[config.mk]
export PLATFORM = asap7
export DESIGN_NAME = ctrl_pipe
export DESIGN_NICKNAME = d
export VERILOG_FILES = /design/src/rtl/ctrl_pipe_pkg.sv /design/src/rtl/ctrl_pipe_stage.sv /design/src/rtl/ctrl_pipe.sv
export SDC_FILE = /design/constraint.sdc
export NUM_CORES = 1
export LEC_CHECK = 0
export BUFFER_PORTS_ARGS = -buffer_cell BUFx4_ASAP7_75t_R
export CAP_MARGIN = 20
export CORE_MARGIN = 1
export CORE_UTILIZATION = 42
export CORNER = BC
export DETAILED_ROUTE_END_ITERATION = 6
export HOLD_SLACK_MARGIN = 3.0
export MAX_ROUTING_LAYER = M5
export PLACE_DENSITY = 0.67
export SLEW_MARGIN = 10
export SYNTH_ARGS = -nofsm -noshare
export SYNTH_HDL_FRONTEND = slang
export SYNTH_SLANG_ARGS = --single-unit
[constraint.sdc]
# times in ps, capacitances in fF
create_clock -name clk -period 260 [get_ports clk]
set_input_delay 13 -clock clk [delete_from_list [all_inputs] [get_ports clk]]
set_output_delay 13 -clock clk [all_outputs]
set_load 1 [all_outputs]
[src/rtl/ctrl_pipe_pkg.sv]
// Shared constants for the decoded control-bundle pipeline: default sizes,
// bit positions of the standard bundle, and the E/M/W pruning masks.
package ctrl_pipe_pkg;

  localparam int W_DEF      = 17;
  localparam int STAGES_DEF = 3;
  localparam int CW_DEF     = 32;

  localparam int B_ALUSRC    = 0;
  localparam int B_REGWRITE  = 1;
  localparam int B_MEMWRITE  = 2;
  localparam int B_MEMREAD   = 3;
  localparam int B_MEMTOREG  = 4;
  localparam int B_ALUCTL_LO = 5;
  localparam int B_ALUCTL_HI = 8;
  localparam int B_RWTYPE_LO = 9;
  localparam int B_RWTYPE_HI = 11;
  localparam int B_AUIPC     = 12;
  localparam int B_LUI       = 13;
  localparam int B_JALR      = 14;
  localparam int B_JAL       = 15;

  // Bit 16 is a spare slot so the bundle width matches the decoder output.
  typedef struct packed {
    logic       spare;
    logic       jal;
    logic       jalr;
    logic       lui;
    logic       auipc;
    logic [2:0] rw_type;
    logic [3:0] aluctl;
    logic       memtoreg;
    logic       memread;
    logic       memwrite;
    logic       regwrite;
    logic       alusrc;
  } ctrl_bundle_t;

  localparam logic [W_DEF-1:0] KEEP_E = '1;

  // Memory stage no longer needs ALU operand select or ALU opcode.
  localparam logic [W_DEF-1:0] KEEP_M =
      (W_DEF'(1) << B_JAL)      | (W_DEF'(1) << B_JALR)     |
      (W_DEF'(1) << B_LUI)      | (W_DEF'(1) << B_AUIPC)    |
      (W_DEF'(7) << B_RWTYPE_LO) |
      (W_DEF'(1) << B_MEMTOREG) | (W_DEF'(1) << B_MEMREAD)  |
      (W_DEF'(1) << B_MEMWRITE) | (W_DEF'(1) << B_REGWRITE);

  // Write back only selects the result source and the register write.
  localparam logic [W_DEF-1:0] KEEP_W =
      (W_DEF'(1) << B_JAL)      | (W_DEF'(1) << B_JALR)     |
      (W_DEF'(1) << B_LUI)      | (W_DEF'(1) << B_AUIPC)    |
      (W_DEF'(7) << B_RWTYPE_LO) |
      (W_DEF'(1) << B_MEMTOREG) | (W_DEF'(1) << B_REGWRITE);

  localparam logic [3*W_DEF-1:0] KEEP_EMW = {KEEP_W, KEEP_M, KEEP_E};

endpackage

[src/rtl/ctrl_pipe_stage.sv]
// One pipeline slot holding {valid, ctrl}. An empty slot always stores ctrl = 0
// so downstream logic never sees stale enables behind a cleared valid.
module ctrl_pipe_stage #(
  parameter int W = 17
) (
  input  logic       clk,
  input  logic       rst,
  input  logic       clear,
  input  logic       hold,
  input  logic       bubble,
  input  logic [W:0] d,
  output logic [W:0] q
);

  logic [W:0] q_q;
  logic [W:0] q_d;

  always_comb begin
    q_d = q_q;
    if (clear) begin
      q_d = '0;
    end else if (hold) begin
      q_d = q_q;
    end else if (bubble) begin
      q_d = '0;
    end else if (d[W]) begin
      q_d = d;
    end else begin
      q_d = '0;
    end
  end

  always_ff @(posedge clk) begin
    if (rst) begin
      q_q <= '0;
    end else begin
      q_q <= q_d;
    end
  end

  assign q = q_q;

endmodule

[src/rtl/ctrl_pipe.sv]
// Control-bundle pipeline from decode through STAGES stages with per-stage
// stall/flush, bubble insertion, field pruning and a retired-instruction counter.
module ctrl_pipe
  import ctrl_pipe_pkg::*;
#(
  parameter int                     W      = W_DEF,
  parameter int                     STAGES = STAGES_DEF,
  parameter logic [STAGES*W-1:0]    KEEP   = '1,
  parameter int                     CW     = CW_DEF
) (
  input  logic                clk,
  input  logic                rst,
  input  logic [W-1:0]        ctrl_d,
  input  logic                valid_d,
  output logic                in_ready,
  input  logic [STAGES-1:0]   stall,
  input  logic [STAGES-1:0]   flush,
  input  logic                cnt_clr,
  output logic [STAGES*W-1:0] ctrl_q,
  output logic [STAGES-1:0]   valid_q,
  output logic                retire,
  output logic [CW-1:0]       retire_cnt
);

  logic [STAGES-1:0] hold;
  logic [CW-1:0]     cnt_q;
  logic [CW-1:0]     cnt_d;

  // Handshake: decode offers {ctrl_d, valid_d} every cycle; it is consumed on
  // any cycle where in_ready is high, even if stage 0 is flushed that cycle.
  assign in_ready = ~hold[0];

  for (genvar k = 0; k < STAGES; k++) begin : g_stage
    logic [W:0] up;
    logic [W:0] q_k;
    logic       bub;

    // A stall anywhere downstream freezes this stage too.
    assign hold[k] = |stall[STAGES-1:k];

    if (k == 0) begin : g_first
      assign up  = {valid_d, ctrl_d & KEEP[W-1:0]};
      assign bub = 1'b0;
    end else begin : g_rest
      assign up  = {valid_q[k-1], ctrl_q[(k-1)*W +: W] & KEEP[k*W +: W]};
      assign bub = hold[k-1];
    end

    ctrl_pipe_stage #(.W(W)) u_stage (
      .clk    (clk),
      .rst    (rst),
      .clear  (flush[k]),
      .hold   (hold[k]),
      .bubble (bub),
      .d      (up),
      .q      (q_k)
    );

    assign ctrl_q[k*W +: W] = q_k[W-1:0];
    assign valid_q[k]       = q_k[W];
  end

  assign retire = valid_q[STAGES-1] & ~stall[STAGES-1] & ~flush[STAGES-1];

  always_comb begin
    cnt_d = cnt_q;
    if (cnt_clr) begin
      cnt_d = '0;
    end else if (retire) begin
      cnt_d = cnt_q + CW'(1);
    end
  end

  always_ff @(posedge clk) begin
    if (rst) begin
      cnt_q <= '0;
    end else begin
      cnt_q <= cnt_d;
    end
  end

  assign retire_cnt = cnt_q;

endmodule

[asap7_excerpts/config.mk]
# From asap7/config.mk (excerpt)
# A value set with ?= is a default, which the design's own settings replace.
export DONT_USE_CELLS          = *x1p*_ASAP7* *xp*_ASAP7*
export DONT_USE_CELLS          += SDF* ICG*
export IO_PLACER_H             ?= M4
export IO_PLACER_V             ?= M5
export PLACE_DENSITY ?= 0.60
export MIN_ROUTING_LAYER       ?= M2
export MIN_CLK_ROUTING_LAYER   ?= M4
export MAX_ROUTING_LAYER       ?= M7
[asap7_excerpts/tech.lef]
# From asap7/lef/asap7_tech_1x_201209.lef (excerpt)
LAYER M1
  TYPE ROUTING ;
  DIRECTION VERTICAL ;
  PITCH 0.036 ;
  WIDTH 0.018 ;
END M1
LAYER M2
  TYPE ROUTING ;
  DIRECTION HORIZONTAL ;
  WIDTH 0.018 ;
  PITCH 0.045 0.036 ;
END M2
LAYER M3
  TYPE ROUTING ;
  DIRECTION VERTICAL ;
  PITCH 0.036 ;
  WIDTH 0.018 ;
END M3
LAYER M4
  TYPE ROUTING ;
  DIRECTION HORIZONTAL ;
  PITCH 0.048 ;
  WIDTH 0.024 ;
END M4
LAYER M5
  TYPE ROUTING ;
  DIRECTION VERTICAL ;
  PITCH 0.048 ;
  WIDTH 0.024 ;
END M5
LAYER M6
  TYPE ROUTING ;
  DIRECTION HORIZONTAL ;
  PITCH 0.064 ;
  WIDTH 0.032 ;
END M6
LAYER M7
  TYPE ROUTING ;
  DIRECTION VERTICAL ;
  PITCH 0.064 ;
  WIDTH 0.032 ;
  TYPE ROUTING ;
  DIRECTION VERTICAL ;
END M7
# From asap7/lef/asap7sc7p5t_28_R_1x_220121a.lef (excerpt)
SITE asap7sc7p5t
  CLASS CORE ;
  SIZE 0.054 BY 0.270 ;
END asap7sc7p5t
[asap7_excerpts/setRC.tcl]
# From asap7/setRC.tcl (excerpt)
# kohm/um and fF/um, for estimates until the routed wires are extracted.
set_layer_rc -layer M2 -resistance 4.62311E-02 -capacitance 1.84542E-01
set_layer_rc -layer M3 -resistance 3.63251E-02 -capacitance 1.53955E-01
set_layer_rc -layer M4 -resistance 2.03083E-02 -capacitance 1.89434E-01
set_layer_rc -layer M5 -resistance 1.93005E-02 -capacitance 1.71593E-01
set_layer_rc -layer M6 -resistance 1.18619E-02 -capacitance 1.76146E-01
set_layer_rc -layer M7 -resistance 1.25311E-02 -capacitance 1.47030E-01
set_wire_rc -signal -resistance 3.23151E-02 -capacitance 1.73323E-01
set_wire_rc -clock -resistance 5.13971E-02 -capacitance 1.44549E-01
[asap7_excerpts/cells.lib]
/* Parts of the Liberty data used for synthesis and timing (excerpt, values as in the source).
   Cells: for some kinds of gate, the type with the most total area after synthesis (run 1). It also
   covers part of the worst setup path after layout (run 1). Some of that path's arcs have their
   delay table, with only the index points near the path's slews and loads. All files have the units
   and conditions of the first. Everything else is left out. */
/* asap7/lib/NLDM/asap7sc7p5t_AO_RVT_FF_nldm_211120.lib.gz */
library (asap7sc7p5t_AO_RVT_FF_nldm_211120) {
  delay_model : table_lookup;
  capacitive_load_unit (1,ff);
  leakage_power_unit : "1pW";
  time_unit : "1ps";
  voltage_unit : "1V";
  nom_temperature : 0;
  nom_voltage : 0.77;
  operating_conditions (PVT_0P77V_0C) {
    process : 1;
    temperature : 0;
    voltage : 0.77;
  }
  lu_table_template (delay_template_7x7_x1) {
    variable_1 : input_net_transition;
    variable_2 : total_output_net_capacitance;
  }
  cell (AOI21x1_ASAP7_75t_R) {
    area : 0.11664;
    pin (Y) {
      direction : output;
      function : "(!A1 * !B) + (!A2 * !B)";
      max_capacitance : 23.04;
      timing () {
        related_pin : "A2";
        timing_sense : negative_unate;
        timing_type : combinational;
        cell_rise (delay_template_7x7_x1) {
          index_1 ("10, 20, 40");
          index_2 ("0.36, 0.72, 1.44, 2.88");
          values ( \
            "7.76555, 8.77546, 10.6628, 14.3608", \
            "9.39493, 10.5845, 12.7651, 16.7629", \
            "11.7534, 13.1869, 15.8286, 20.4805" \
          );
        }
      }
    }
    pin (A1) {
      direction : input;
      capacitance : 1.23979;
      rise_capacitance : 1.22328;
      fall_capacitance : 1.23979;
    }
    pin (A2) {
      direction : input;
      capacitance : 1.08977;
      rise_capacitance : 1.08884;
      fall_capacitance : 1.08977;
    }
    pin (B) {
      direction : input;
      capacitance : 1.24162;
      rise_capacitance : 1.24162;
      fall_capacitance : 1.23913;
    }
  }
}
/* asap7/lib/NLDM/asap7sc7p5t_INVBUF_RVT_FF_nldm_220122.lib.gz */
library (asap7sc7p5t_INVBUF_RVT_FF_nldm_211120) {
  cell (INVx1_ASAP7_75t_R) {
    area : 0.04374;
    leakage_power () {
      value : 32.6162;
    }
    pin (Y) {
      direction : output;
      function : "!A";
      max_capacitance : 46.08;
    }
    pin (A) {
      direction : input;
      capacitance : 0.683716;
      rise_capacitance : 0.683678;
      fall_capacitance : 0.683716;
    }
  }
}
/* asap7/lib/NLDM/asap7sc7p5t_OA_RVT_FF_nldm_211120.lib.gz */
library (asap7sc7p5t_OA_RVT_FF_nldm_211120) {
  cell (OA22x2_ASAP7_75t_R) {
    area : 0.1458;
    leakage_power () {
      value : 128.565;
    }
    pin (Y) {
      direction : output;
      function : "(A1 * B1) + (A1 * B2) + (A2 * B1) + (A2 * B2)";
      max_capacitance : 92.16;
    }
    pin (A1) {
      direction : input;
      capacitance : 0.610814;
      rise_capacitance : 0.603169;
      fall_capacitance : 0.610814;
    }
    pin (A2) {
      direction : input;
      capacitance : 0.649591;
      rise_capacitance : 0.649288;
      fall_capacitance : 0.649591;
    }
    pin (B1) {
      direction : input;
      capacitance : 0.563203;
      rise_capacitance : 0.563203;
      fall_capacitance : 0.562858;
    }
    pin (B2) {
      direction : input;
      capacitance : 0.618206;
      rise_capacitance : 0.618206;
      fall_capacitance : 0.611621;
    }
  }
}
/* asap7/lib/NLDM/asap7sc7p5t_SIMPLE_RVT_FF_nldm_211120.lib.gz */
library (asap7sc7p5t_SIMPLE_RVT_FF_nldm_250407) {
  lu_table_template (delay_template_7x7) {
    variable_1 : input_net_transition;
    variable_2 : total_output_net_capacitance;
  }
  cell (AND3x1_ASAP7_75t_R) {
    area : 0.08748;
    cell_leakage_power : 64.4823;
    leakage_power () {
      value : 64.4823;
    }
    pin (Y) {
      direction : output;
      function : "(A * B * C)";
      max_capacitance : 46.08;
    }
    pin (A) {
      direction : input;
      capacitance : 0.653322;
      rise_capacitance : 0.652422;
      fall_capacitance : 0.653322;
    }
    pin (B) {
      direction : input;
      capacitance : 0.612447;
      rise_capacitance : 0.612447;
      fall_capacitance : 0.601276;
    }
    pin (C) {
      direction : input;
      capacitance : 0.645417;
      rise_capacitance : 0.645417;
      fall_capacitance : 0.633478;
    }
  }
  cell (NOR2x1_ASAP7_75t_R) {
    area : 0.08748;
    cell_leakage_power : 45.8729;
    leakage_power () {
      value : 45.8729;
    }
    pin (Y) {
      direction : output;
      function : "(!A * !B)";
      max_capacitance : 46.08;
    }
    pin (A) {
      direction : input;
      capacitance : 1.08944;
      rise_capacitance : 1.05275;
      fall_capacitance : 1.08944;
    }
    pin (B) {
      direction : input;
      capacitance : 1.10419;
      rise_capacitance : 1.10419;
      fall_capacitance : 1.10223;
    }
  }
  cell (OR3x1_ASAP7_75t_R) {
    area : 0.08748;
    pin (Y) {
      direction : output;
      function : "(A) + (B) + (C)";
      max_capacitance : 46.08;
      timing () {
        related_pin : "B";
        timing_sense : positive_unate;
        timing_type : combinational;
        cell_fall (delay_template_7x7) {
          index_1 ("20, 40");
          index_2 ("1.44, 2.88, 5.76");
          values ( \
            "25.0305, 29.2927, 36.6892", \
            "28.6273, 33.0291, 40.5594" \
          );
        }
      }
      timing () {
        related_pin : "C";
        timing_sense : positive_unate;
        timing_type : combinational;
        cell_fall (delay_template_7x7) {
          index_1 ("10, 20, 40");
          index_2 ("1.44, 2.88");
          values ( \
            "23.1986, 27.4568", \
            "24.8895, 29.1497", \
            "27.5249, 31.9081" \
          );
        }
      }
    }
    pin (A) {
      direction : input;
      capacitance : 0.653695;
      rise_capacitance : 0.653695;
      fall_capacitance : 0.652467;
    }
    pin (B) {
      direction : input;
      capacitance : 0.613187;
      rise_capacitance : 0.60146;
      fall_capacitance : 0.613187;
    }
    pin (C) {
      direction : input;
      capacitance : 0.646268;
      rise_capacitance : 0.633163;
      fall_capacitance : 0.646268;
    }
  }
}
/* asap7/lib/NLDM/asap7sc7p5t_SEQ_RVT_FF_nldm_220123.lib */
library (asap7sc7p5t_SEQ_RVT_FF_nldm_220123) {
  lu_table_template (delay_template_7x7) {
    variable_1 : input_net_transition;
    variable_2 : total_output_net_capacitance;
  }
  cell (DFFHQNx1_ASAP7_75t_R) {
    area : 0.2916;
    leakage_power () {
      value : 150.698;
    }
    pin (QN) {
      direction : output;
      function : "IQN";
      max_capacitance : 46.08;
      timing () {
        related_pin : "CLK";
        timing_sense : non_unate;
        timing_type : rising_edge;
        cell_fall (delay_template_7x7) {
          index_1 ("5, 10, 20");
          index_2 ("2.88, 5.76");
          values ( \
            "41.5655, 50.4255", \
            "43.095, 51.954", \
            "45.8049, 54.6668" \
          );
        }
      }
    }
    pin (CLK) {
      direction : input;
      capacitance : 0.52201;
      rise_capacitance : 0.517449;
      fall_capacitance : 0.52201;
    }
    pin (D) {
      direction : input;
      capacitance : 0.62135;
      rise_capacitance : 0.62135;
      fall_capacitance : 0.619256;
    }
    ff (IQN,IQNN) {
      clocked_on : "CLK";
      next_state : "!D";
    }
  }
}
== The excerpt's cells in the synthesized netlist (run 1) ==
{| class="wikitable"
|+ Instances and area
! cell type !! number !! total area (um2)
|-
| DFFHQNx1 || 86 || 25.078
|-
| OA22x2 || 34 || 4.957
|-
| NOR2x1 || 56 || 4.899
|-
| INVx1 || 89 || 3.893
|-
| AND3x1 || 31 || 2.712
|-
| OR3x1 || 17 || 1.487
|-
| AOI21x1 || 6 || 0.700
|-
| types not in the excerpt (17) || 110 || 11.212
|-
| total || 429 || 54.937
|}

== Worst setup path after layout (run 1), arc by arc ==
With extracted wires. A load is pins plus wire; the timer also models wire resistance, so a delay can differ from the table's value at that load.

* Kind: flip-flop to flip-flop
* Launch clock arrival: 48.2 ps

{| class="wikitable"
|+ Arc by arc
! cell type !! pins !! transitions !! wire delay to the input (ps) !! input transition (ps) !! load (fF) !! arc delay (ps)
|-
| DFFHQNx1 || CLK->QN || rise->fall || 0.0 || 19.9 || 4.62 || 50.9
|-
| OR3x1 || B->Y || fall->fall || 0.6 || 34.9 || 4.10 || 35.1
|-
| OR5x1 || D->Y || fall->fall || 0.3 || 26.4 || 2.88 || 42.5
|-
| OR2x2 || B->Y || fall->fall || 0.4 || 23.4 || 9.20 || 31.2
|-
| OR3x1 || C->Y || fall->fall || 2.4 || 30.4 || 1.86 || 27.4
|-
| AOI21x1 || A2->Y || fall->rise || 0.1 || 15.3 || 0.75 || 9.8
|}

* Arrival: 249.1 ps
* Required time: 298.2 ps
* Slack: 49.1 ps

==> run_results.csv, run 1 <==
group,metric,value,unit
global_route,grt_pass1_wl,1780,um
power,p_leak,46.7,nW
clocking,cts_buffers,9,
detailed_routing,vias,3927,
clocking,clockRootBuffer,"BUFx4",
synthesis,ys_top_cells_by_area,"DFFHQNx1, OA22x2, NOR2x1",
timing,tightest_slew,94.1,ps
setup_path,crit_path_max_fanout,8,
die,die-height,13.4,um
detailed_routing,first_pass_iters,4,
setup_path,cp.required,298,ps
detailed_routing,ant_nets,0,
synthesis,ys.warnings.count,1,
timing,hold_viol,0,
placement,io_buffers,114,
placement,place.gp.congestion,0.572,
detailed_routing,drc,0,
finish,drive_above_1_share,0.429,
synthesis,synth_cell_type_count,24,
finish,syn_to_final_growth,31.1,%
synthesis,ys_seq_area_frac,0.456,
detailed_routing,drt-m2-wl,476,um
finish,multi_input_area,24.3,um^2
die,io_pins,115,
synthesis,syn_nets,456,
finish,fillers,716,
setup_path,startpoint_type,"flop",
detailed_routing,avgRoutedWirePerCell,1.68,um
setup_path,arrival,249,ps
clocking,cts_setup_buffers,0,
timing,rsz0062_at_grt,"false",
clocking,htree_num_levels,3,
setup_path,critical_path_class,"reg2reg",
global_route,grt_pass1_vias,3724,
detailed_routing,wirelength,1100,um
timing,fin_skew,3.63,ps
setup_path,rr_worst_depth,5,
detailed_routing,drt_iter0_markers,79,
timing,slew_headroom,0.706,
synthesis,ys_seq_elements,86,
die,initial_core_util,0.425,
synthesis,syn_inst,429,
die,die-area,181,um^2
synthesis,syn_area,54.9,um^2
synthesis,synth_top_cell_by_area,"DFFHQNx1",
timing,finalCritPeriodShare,0.811,
synthesis,async_reset_ff_frac,0,
synthesis,synth_comb_area_leader,"simple AND/OR/NAND/NOR gates",
synthesis,synth_compound_area_frac,0.178,
clocking,clock-sinks,86,
setup_path,endpoint_kind,"flop",
min_path,worst_hold_path_type,"in2reg",
timing,clock.fmax,4740,MHz
synthesis,synth_top_area_share,0.456,
clocking,tritoncts,"built",
global_route,grt_max_degree,22,
timing,setup_viol,0,
detailed_routing,routed_via_density,5.97,
finish,final_common_cell,"BUFx4",
power,totalPowerFinal,0.000910,W
timing,finalCriticalPeriod,211,ps
synthesis,yosys.area_share.simple,0.244,
detailed_routing,wl_m4,92,um
synthesis,syn_avg_cell_area,0.128,um^2
power,power_density,12600,nW/um^2
clocking,insertion_delay,48,ps
placement,place.detailed.hpwl,832,um
min_path,min_path_cells,3,
global_route,grt_usage,0.0999,
synthesis,synthXorXnorAreaFrac,0.0212,
flow_run,cap_violations,0,
timing,drv_slew,0,
timing,fin_setup_tns,0,ps
synthesis,synth_top_flop_cell,"DFFHQNx1",
clocking,clock_path_buffers,2,
finish,diodes,0,
die,die_w,13.4,um
finish,final_cell_mix,"BUFx4, INVx1, DFFHQNx1",
clocking,path_clk_slew,20,ps
power,ir_drop,3.89,mV
outcome,status,"finished, final reports clean",
die,core_area,129,um^2
synthesis,synth_fa_ha_area_frac,0,
die,row_count,42,
finish,fin_nets,596,
finish,regArea,25.1,um^2
global_route,gr-total-overflow,0,
detailed_routing,wl_m3,479,um
-- through the flow --
stage / hold slack (ps) / cells / instance area (um^2) / setup WS, ps / utilization
4_1_cts: 3.25 / 658 / 72.0 / 51.6 / 0.558
2_1_floorplan: 27.7 / 429 / 54.9 / 58.3 / -
6_report: 5.39 / 658 / 72.0 / 49.1 / 0.558
5_1_grt: 3.27 / 658 / 72.0 / 44.9 / 0.558
3_5_place_dp: 39.5 / 610 / 67.7 / 53.0 / 0.524
3_3_place_gp: 39.5 / 610 / 67.7 / 54.8 / 0.524
-- kinds of logic after synthesis --
| logic type | count (synthesis) |
|---|---|
| AOI/OAI and AO/OA | 78 |
| DFF | 86 |
| and+or+nand+nor | 149 |
| xor gates and xnor gates | 7 |
| buffers and inverters | 109 |
-- sequential cells by signal (all words and copies together) (netlist names) --
register	count
retire_cnt	32
g_stage.u_stage.q	54
-- metal layers --
metal,vias to the layer above,part of all wire,GRT usage
M7,-,0,-
M6,0,0,-
M4,61,0.083,0.0282
M2,2014,0.43,0.176
M5,0,0.050,0.0367
M3,195,0.43,0.137
M1,1657,-,-
-- synthesized netlist by cell type, types with 7 or more instances --
| master | n |
|---|---|
| DFFHQNx1 | 86 |
| NAND2x1 | 10 |
| INVx1 | 89 |
| OR3x1 | 17 |
| OA21x2 | 19 |
| OR4x1 | 11 |
| AND3x1 | 31 |
| OR2x2 | 7 |
| OAI21x1 | 15 |
| OA22x2 | 34 |
| AND2x2 | 8 |
| BUFx2 | 17 |
| NOR2x1 | 56 |
-- where the power goes --
group	total (W)	switching (W)	internal [W]	leakage (nW)
Sequential	0.000497	0.000000892	0.000497	14.2
Clock	0.000361	0.000171	0.000190	1.68
Combinational	0.0000520	0.0000268	0.0000252	30.8
Total	0.000910	0.000199	0.000711	46.7
-- worst max-delay path, stage by stage (launching register included) --
cell,delay (ps)
DFFHQNx1,51
OR3x1,35
OR5x1,43
OR2x2,31
OR3x1,27
AOI21x1,10
-- layout make-up --
class,count,share of cell area
Sequential cell,86,0.348
Timing Repair Buffer,149,0.198
Inverter,89,0.0540
Multi-Input combinational cell,234,0.338
Clock inverter,1,0.00101
Tap cell,84,0.0340
Clock buffer,15,0.0273
-- path summary, 6_finish.rpt --
| path | start | to | slack [ps] |
|---|---|---|---|
| setup reg to reg | retire_cnt[17]$_SDFFE_PP0P_ | retire_cnt[24]$_SDFFE_PP0P_ | 49 |
| setup / recovery | retire_cnt[17]$_SDFFE_PP0P_ | retire_cnt[24]$_SDFFE_PP0P_ | 49 |
| hold / removal | valid_d | g_stage[0].u_stage.q[6]$_SDFFE_PP0N_ | 5 |
| hold reg to reg | retire_cnt[13]$_SDFFE_PP0P_ | retire_cnt[13]$_SDFFE_PP0P_ | 40 |
-- timing repair --
action / 4_1_cts / 5_1_grt
resized for setup: 0 / 0
hold buffers: 32 / 0
hold endpoints to repair: 17 / 0
Power figures use the tool's default switching activity.
==> inputs of run 2 (changes only) <==
--- a/config.mk
+++ b/config.mk
@@ -13,7 +13,7 @@
 export DETAILED_ROUTE_END_ITERATION = 6
 export HOLD_SLACK_MARGIN = 3.0
 export MAX_ROUTING_LAYER = M5
-export PLACE_DENSITY = 0.67
+export PLACE_DENSITY = 0.69
 export SLEW_MARGIN = 10
 export SYNTH_ARGS = -nofsm -noshare
 export SYNTH_HDL_FRONTEND = slang
==> constraint.sdc (replaced) <==
# times in ps, capacitances in fF
create_clock -name clk -period 169 [get_ports clk]
set_input_delay 8.45 -clock clk [delete_from_list [all_inputs] [get_ports clk]]
set_output_delay 8.45 -clock clk [all_outputs]
set_load 1 [all_outputs]
==> run_results.csv, run 2 (synthesis gave the netlist of run 1 again) <==
group,metric,value,unit
detailed_routing,avgRoutedWirePerCell,1.61,um
clocking,clockRootBuffer,"BUFx4",
setup_path,crit_path_top_delay_cell,"DFFHQNx1",
global_route,grt_pass1_vias,4316,
timing,drv_slew,0,
die,core_area,129,um^2
placement,place_inst,651,
power,power_density,16800,nW/um^2
detailed_routing,wirelength,1190,um
timing,hold_viol,0,
timing,slew_headroom,0.714,
detailed_routing,routed_via_density,5.85,
die,die-height,13.4,um
detailed_routing,vias,4302,
detailed_routing,drt_iter0_markers,57,
power,p_leak,56.7,nW
power,ir_drop,6.04,mV
clocking,path_clk_slew,18,ps
power,clkPwrFrac,0.351,
die,row_count,42,
finish,final_cell_area,78.6,um^2
timing,fin_skew,2.93,ps
outcome,violations,"setup timing",
setup_path,r2r_slack,-21,ps
finish,final_cell_mix,"BUFx4, INVx1, DFFHQNx1",
setup_path,crit_path_max_fanout,3,
setup_path,arrival,230,ps
placement,postPlaceCellArea,71.3,um^2
setup_path,rr_worst_depth,7,
setup_path,critPathBufInv,2,
global_route,grt_usage,0.108,
detailed_routing,ant_nets,0,
finish,drive_above_1_share,0.502,
clocking,htree_num_levels,3,
setup_path,cp-startpoint,"retire_cnt[0]$_SDFFE_PP0P_",
timing,finalCriticalPeriod,190,ps
clocking,clock_path_buffers,2,
timing,setup_viol,28,
clocking,cts_buffers,9,
finish,fillers,675,
finish,largest_reg_flops,54,
global_route,grt_max_degree,29,
clocking,tritoncts,"built",
global_route,grt_pass1_wl,1960,um
finish,diodes,0,
finish,final_common_cell,"BUFx4",
setup_path,crit_cells,7,
setup_path,endpoint_kind,"flop",
power,power.net_switching,0.000293,W
setup_path,crit_chain,"BUFx3 -> OR5x1 -> BUFx3 -> OR3x1 -> OR3x1 -> NAND2x1 -> AND3x1",
setup_path,r2r_end,"retire_cnt[6]$_SDFFE_PP0P_",
finish,syn_to_final_growth,43.1,%
die,die_w,13.4,um
placement,io_buffers,114,
min_path,worst_hold_path_type,"in2reg",
global_route,gr-total-overflow,0,
setup_path,worstSetupEndpoint,"retire_cnt[6]$_SDFFE_PP0P_",
die,die-area,181,um^2
timing,finalCritPeriodShare,1.13,
power,p_comb_frac,0.070,
setup_path,startpoint_type,"flop",
timing,rsz0062_at_grt,"true",
power,swShare,0.222,
power,seqPwrFrac,0.579,
min_path,worstHoldStart,"rst",
die,io_pins,115,
timing,setup_ws,-21.3,ps
clocking,insertion_delay,47,ps
finish,fin_cells,736,
timing,clock.fmax,5250,MHz
setup_path,cp_slowest_stage_delay,40,ps
outcome,status,"finished, violations left",
clocking,clock-sinks,86,
placement,place.detailed.hpwl,867,um
setup_path,critical_path_class,"reg2reg",
detailed_routing,first_pass_iters,2,
setup_path,path_delay_family,"simple AND/OR/NAND/NOR gates",
finish,final_util,0.608,
power,p_int,0.00103,W
die,initial_core_util,0.425,
placement,place.gp.congestion,0.579,
detailed_routing,drc,0,
finish,fin_nets,676,
setup_path,reg2reg_from,"retire_cnt[0]$_SDFFE_PP0P_",
setup_path,cp.required,209,ps
flow_run,cap_violations,0,
timing,tightest_slew,91.4,ps
==> run 2: cell types whose count changed in the layout (fill, tap and decap cells not counted), moves of 2 or more <==
cell    delta
BUFx6f     +3
INVx2      +2
OR2x2      -2
BUFx2     +23
INVx1      -2
BUFx3     +54
OR2x6      +2
==> run 2: cell type report <==
class / instances / area [um^2] / share of cell area
clock buffer: 14 / 1.57 / 0.0200
inverter: 89 / 3.92 / 0.0499
sequential: 86 / 25.1 / 0.319
multi-input combinational: 234 / 24.5 / 0.312
tap: 84 / 2.45 / 0.0312
timing repair buffer: 229 / 21.0 / 0.268
==> run 2: per-layer routing <==
metal	GRT usage	up-vias	routed length, um
M7	-	-	0
M6	-	0	0
M5	0.0269	0	43
M4	0.0320	57	114
M3	0.164	207	550
M2	0.181	2223	478
M1	-	1815	-
==> run 2: power by group through the flow <==
stage,logic (W),clock network (W),registers [W]
after floorplan,0.0000415,0,0.000796
after global placement,0.0000699,0,0.000796
after detailed placement,0.0000699,0,0.000796
after CTS,0.0000920,0.000470,0.000767
after global routing,0.0000968,0.000491,0.000765
final,0.0000926,0.000465,0.000766
==> run 2: worst register-to-register path: stages, from the launching register on <==
cell,delay [ps]
DFFHQNx1,40
BUFx3,17
OR5x1,34
BUFx3,16
OR3x1,24
OR3x1,25
NAND2x1,9
AND3x1,18
==> run 2: per-stage QoR <==
step                setup WS [ps]  TNS, ps  total power (W)  hold slack [ps]
finish                      -21.3     -338          0.00132             6.37
global route                -26.9     -498          0.00135             5.31
CTS                         -20.0     -324          0.00133             3.29
detailed placement          -26.0     -438         0.000866             41.1
global placement            -24.1     -371         0.000866             41.2
floorplan                   -31.4     -475         0.000837             23.1
==> run 2: how the worst min path moves through the flow <==
stage	end	depth (start not counted)	slack, ps
final	retire_cnt[19]$_SDFFE_PP0P_	3	6
after global routing	retire_cnt[19]$_SDFFE_PP0P_	3	5
after CTS	g_stage[0].u_stage.q[17]$_SDFFE_PP0N_	3	3
after detailed placement	g_stage[0].u_stage.q[7]$_SDFFE_PP0N_	3	41
after global placement	g_stage[0].u_stage.q[9]$_SDFFE_PP0N_	3	41
after floorplan	g_stage[0].u_stage.q[10]$_SDFFE_PP0N_	2	23
==> run 2: what timing repair did <==
item,CTS,global route
hold buffers,55,1
setup buffers,12,4
hold endpoints to repair,21,1
gates resized for setup,8,1
pin swaps,19,13
endpoints found under the setup margin,24,30
==> inputs of run 3 (changes only) <==
--- a/config.mk
+++ b/config.mk
@@ -7,13 +7,16 @@
 export LEC_CHECK = 0
 export BUFFER_PORTS_ARGS = -buffer_cell BUFx4_ASAP7_75t_R
 export CAP_MARGIN = 20
+export CELL_PAD_IN_SITES_DETAIL_PLACEMENT = 0
+export CELL_PAD_IN_SITES_GLOBAL_PLACEMENT = 1
 export CORE_MARGIN = 1
-export CORE_UTILIZATION = 42
+export CORE_UTILIZATION = 37
 export CORNER = BC
 export DETAILED_ROUTE_END_ITERATION = 6
 export HOLD_SLACK_MARGIN = 3.0
 export MAX_ROUTING_LAYER = M5
-export PLACE_DENSITY = 0.69
+export PLACE_DENSITY_LB_ADDON = 0.1
+export RECOVER_POWER = 100
 export SLEW_MARGIN = 10
 export SYNTH_ARGS = -nofsm -noshare
 export SYNTH_HDL_FRONTEND = slang
==> run_results.csv, run 3 (synthesis gave the netlist of run 1 again) <==
group,metric,value,unit
detailed_routing,avgRoutedWirePerCell,1.61,um
finish,diodes,0,
detailed_routing,ant_nets,0,
global_route,grt_usage,0.0958,
clocking,insertion_delay,48,ps
timing,rsz0062_at_grt,"true",
finish,final_cell_area,78.2,um^2
global_route,grt_pass1_vias,4206,
detailed_routing,routed_via_density,5.80,
timing,tightest_slew,88.0,ps
clocking,cts_buffers,9,
outcome,violations,"setup timing",
placement,pre_cts_ws,-29.0,ps
global_route,grt_max_degree,19,
die,core_area,144,um^2
finish,syn_to_final_growth,42.4,%
detailed_routing,drt_iter0_markers,66,
die,die-area,201,um^2
detailed_routing,drt-m2-wl,507,um
setup_path,cp_common_cell,"OR5x1",
power,power_density,16700,nW/um^2
flow_run,cap_violations,0,
clocking,path_clk_slew,18,ps
clocking,clock-sinks,86,
die,row_count,44,
detailed_routing,wirelength,1190,um
timing,fin_skew,3.31,ps
setup_path,r2r_slack,-27,ps
global_route,grt_pass1_wl,1910,um
setup_path,crit_path_max_fanout,5,
clocking,clockRootBuffer,"BUFx4",
detailed_routing,first_pass_iters,3,
placement,place.gp.congestion,0.568,
die,die_w,14.2,um
global_route,gr-total-overflow,0,
detailed_routing,wl_m4,94,um
finish,fin_nets,674,
setup_path,r2r_end,"retire_cnt[26]$_SDFFE_PP0P_",
setup_path,cp.required,210,ps
timing,drv_slew,0,
setup_path,critical_path_class,"reg2reg",
setup_path,cp_slowest_stage_delay,43,ps
placement,postPlaceCellArea,71.6,um^2
setup_path,endpoint_kind,"flop",
min_path,worst_hold_path_type,"in2reg",
die,io_pins,115,
detailed_routing,drc,0,
timing,hold_viol,0,
finish,final_cell_mix,"BUFx4, INVx1, DFFHQNx1",
setup_path,arrival,237,ps
timing,finalCriticalPeriod,196,ps
timing,setup_ws,-27.1,ps
clocking,clock_path_buffers,2,
timing,slew_headroom,0.725,
setup_path,cp-startpoint,"retire_cnt[14]$_SDFFE_PP0P_",
detailed_routing,wl_m3,534,um
finish,drive_above_1_share,0.499,
finish,final_common_cell,"BUFx4",
timing,clock.fmax,5100,MHz
setup_path,startpoint_type,"flop",
timing,setup_viol,29,
finish,largest_reg_flops,54,
finish,final_util,0.542,
placement,io_buffers,114,
finish,fillers,830,
clocking,tritoncts,"built",
setup_path,reg2reg_from,"retire_cnt[14]$_SDFFE_PP0P_",
power,p_leak,55.5,nW
clocking,htree_num_levels,3,
outcome,status,"finished, violations left",
placement,place.detailed.hpwl,882,um
setup_path,crit_path_top_delay_cell,"OR5x1",
die,die-height,14.2,um
setup_path,worstSetupEndpoint,"retire_cnt[26]$_SDFFE_PP0P_",
timing,finalCritPeriodShare,1.16,
power,ir_drop,5.04,mV
die,initial_core_util,0.381,
detailed_routing,vias,4284,
detailed_routing,top_layer_used,"M5",
power,totalPowerFinal,0.00131,W
setup_path,rr_worst_depth,5,
setup_path,crit_chain,"OR5x1 -> OR5x1 -> OR3x2 -> OAI21x1 -> AND3x2",
-- run 3: worst max-delay path: cells and delay by family, from the launching register on --
family	cells	cell delay, ps
AND/OR/NAND/NOR	4	137
flip-flops	1	41
AO/OA/AOI/OAI	1	11
-- run 3: worst min path at each step --
stage	startpoint	endpoint	cells after the start
global placement	ctrl_d[0]	g_stage[0].u_stage.q[0]$_SDFFE_PP0N_	3
detailed placement	ctrl_d[16]	g_stage[0].u_stage.q[16]$_SDFFE_PP0N_	3
global route	stall[1]	g_stage[0].u_stage.q[17]$_SDFFE_PP0N_	3
CTS	stall[1]	g_stage[0].u_stage.q[17]$_SDFFE_PP0N_	3
floorplan	ctrl_d[10]	g_stage[0].u_stage.q[10]$_SDFFE_PP0N_	2
finish	stall[1]	g_stage[0].u_stage.q[17]$_SDFFE_PP0N_	3
-- run 3: through the flow --
step           cells  setup TNS, ps  hold WS (ps)
3_3_place_gp     658           -517          41.0
5_1_grt          739           -632          3.65
2_1_floorplan    429           -475          23.1
4_1_cts          734           -432          3.25
6_report         739           -490          5.17
3_5_place_dp     658           -536          41.2
-- run 3: routing by layer --
metal	vias to the layer above	GRT usage
M1	1813	-
M2	2214	0.166
M3	193	0.140
M4	64	0.0255
M5	0	0.0297
M6	0	-
M7	-	-
-- run 3: what timing repair did --
action	in CTS	in global routing
setup buffers	8	5
endpoints found under the setup margin	28	32
pin swaps	23	18
hold buffers	53	0
gates resized for setup	11	0
hold endpoints to repair	21	0
-- run 3: final cells by class --
| cell class | instances | area (um^2) | share of cell area |
|---|---|---|---|
| Clock buffer | 15 | 1.53 | 0.0196 |
| Inverter | 89 | 3.91 | 0.0500 |
| Multi-Input combinational cell | 234 | 24.5 | 0.314 |
| Sequential cell | 86 | 25.1 | 0.321 |
| Tap cell | 88 | 2.57 | 0.0328 |
| Timing Repair Buffer | 227 | 20.6 | 0.263 |
-- run 3: power breakdown --
group / internal, W / switching (W)
logic: 0.0000473 / 0.0000442
registers: 0.000765 / 0.00000137
clock network: 0.000199 / 0.000249
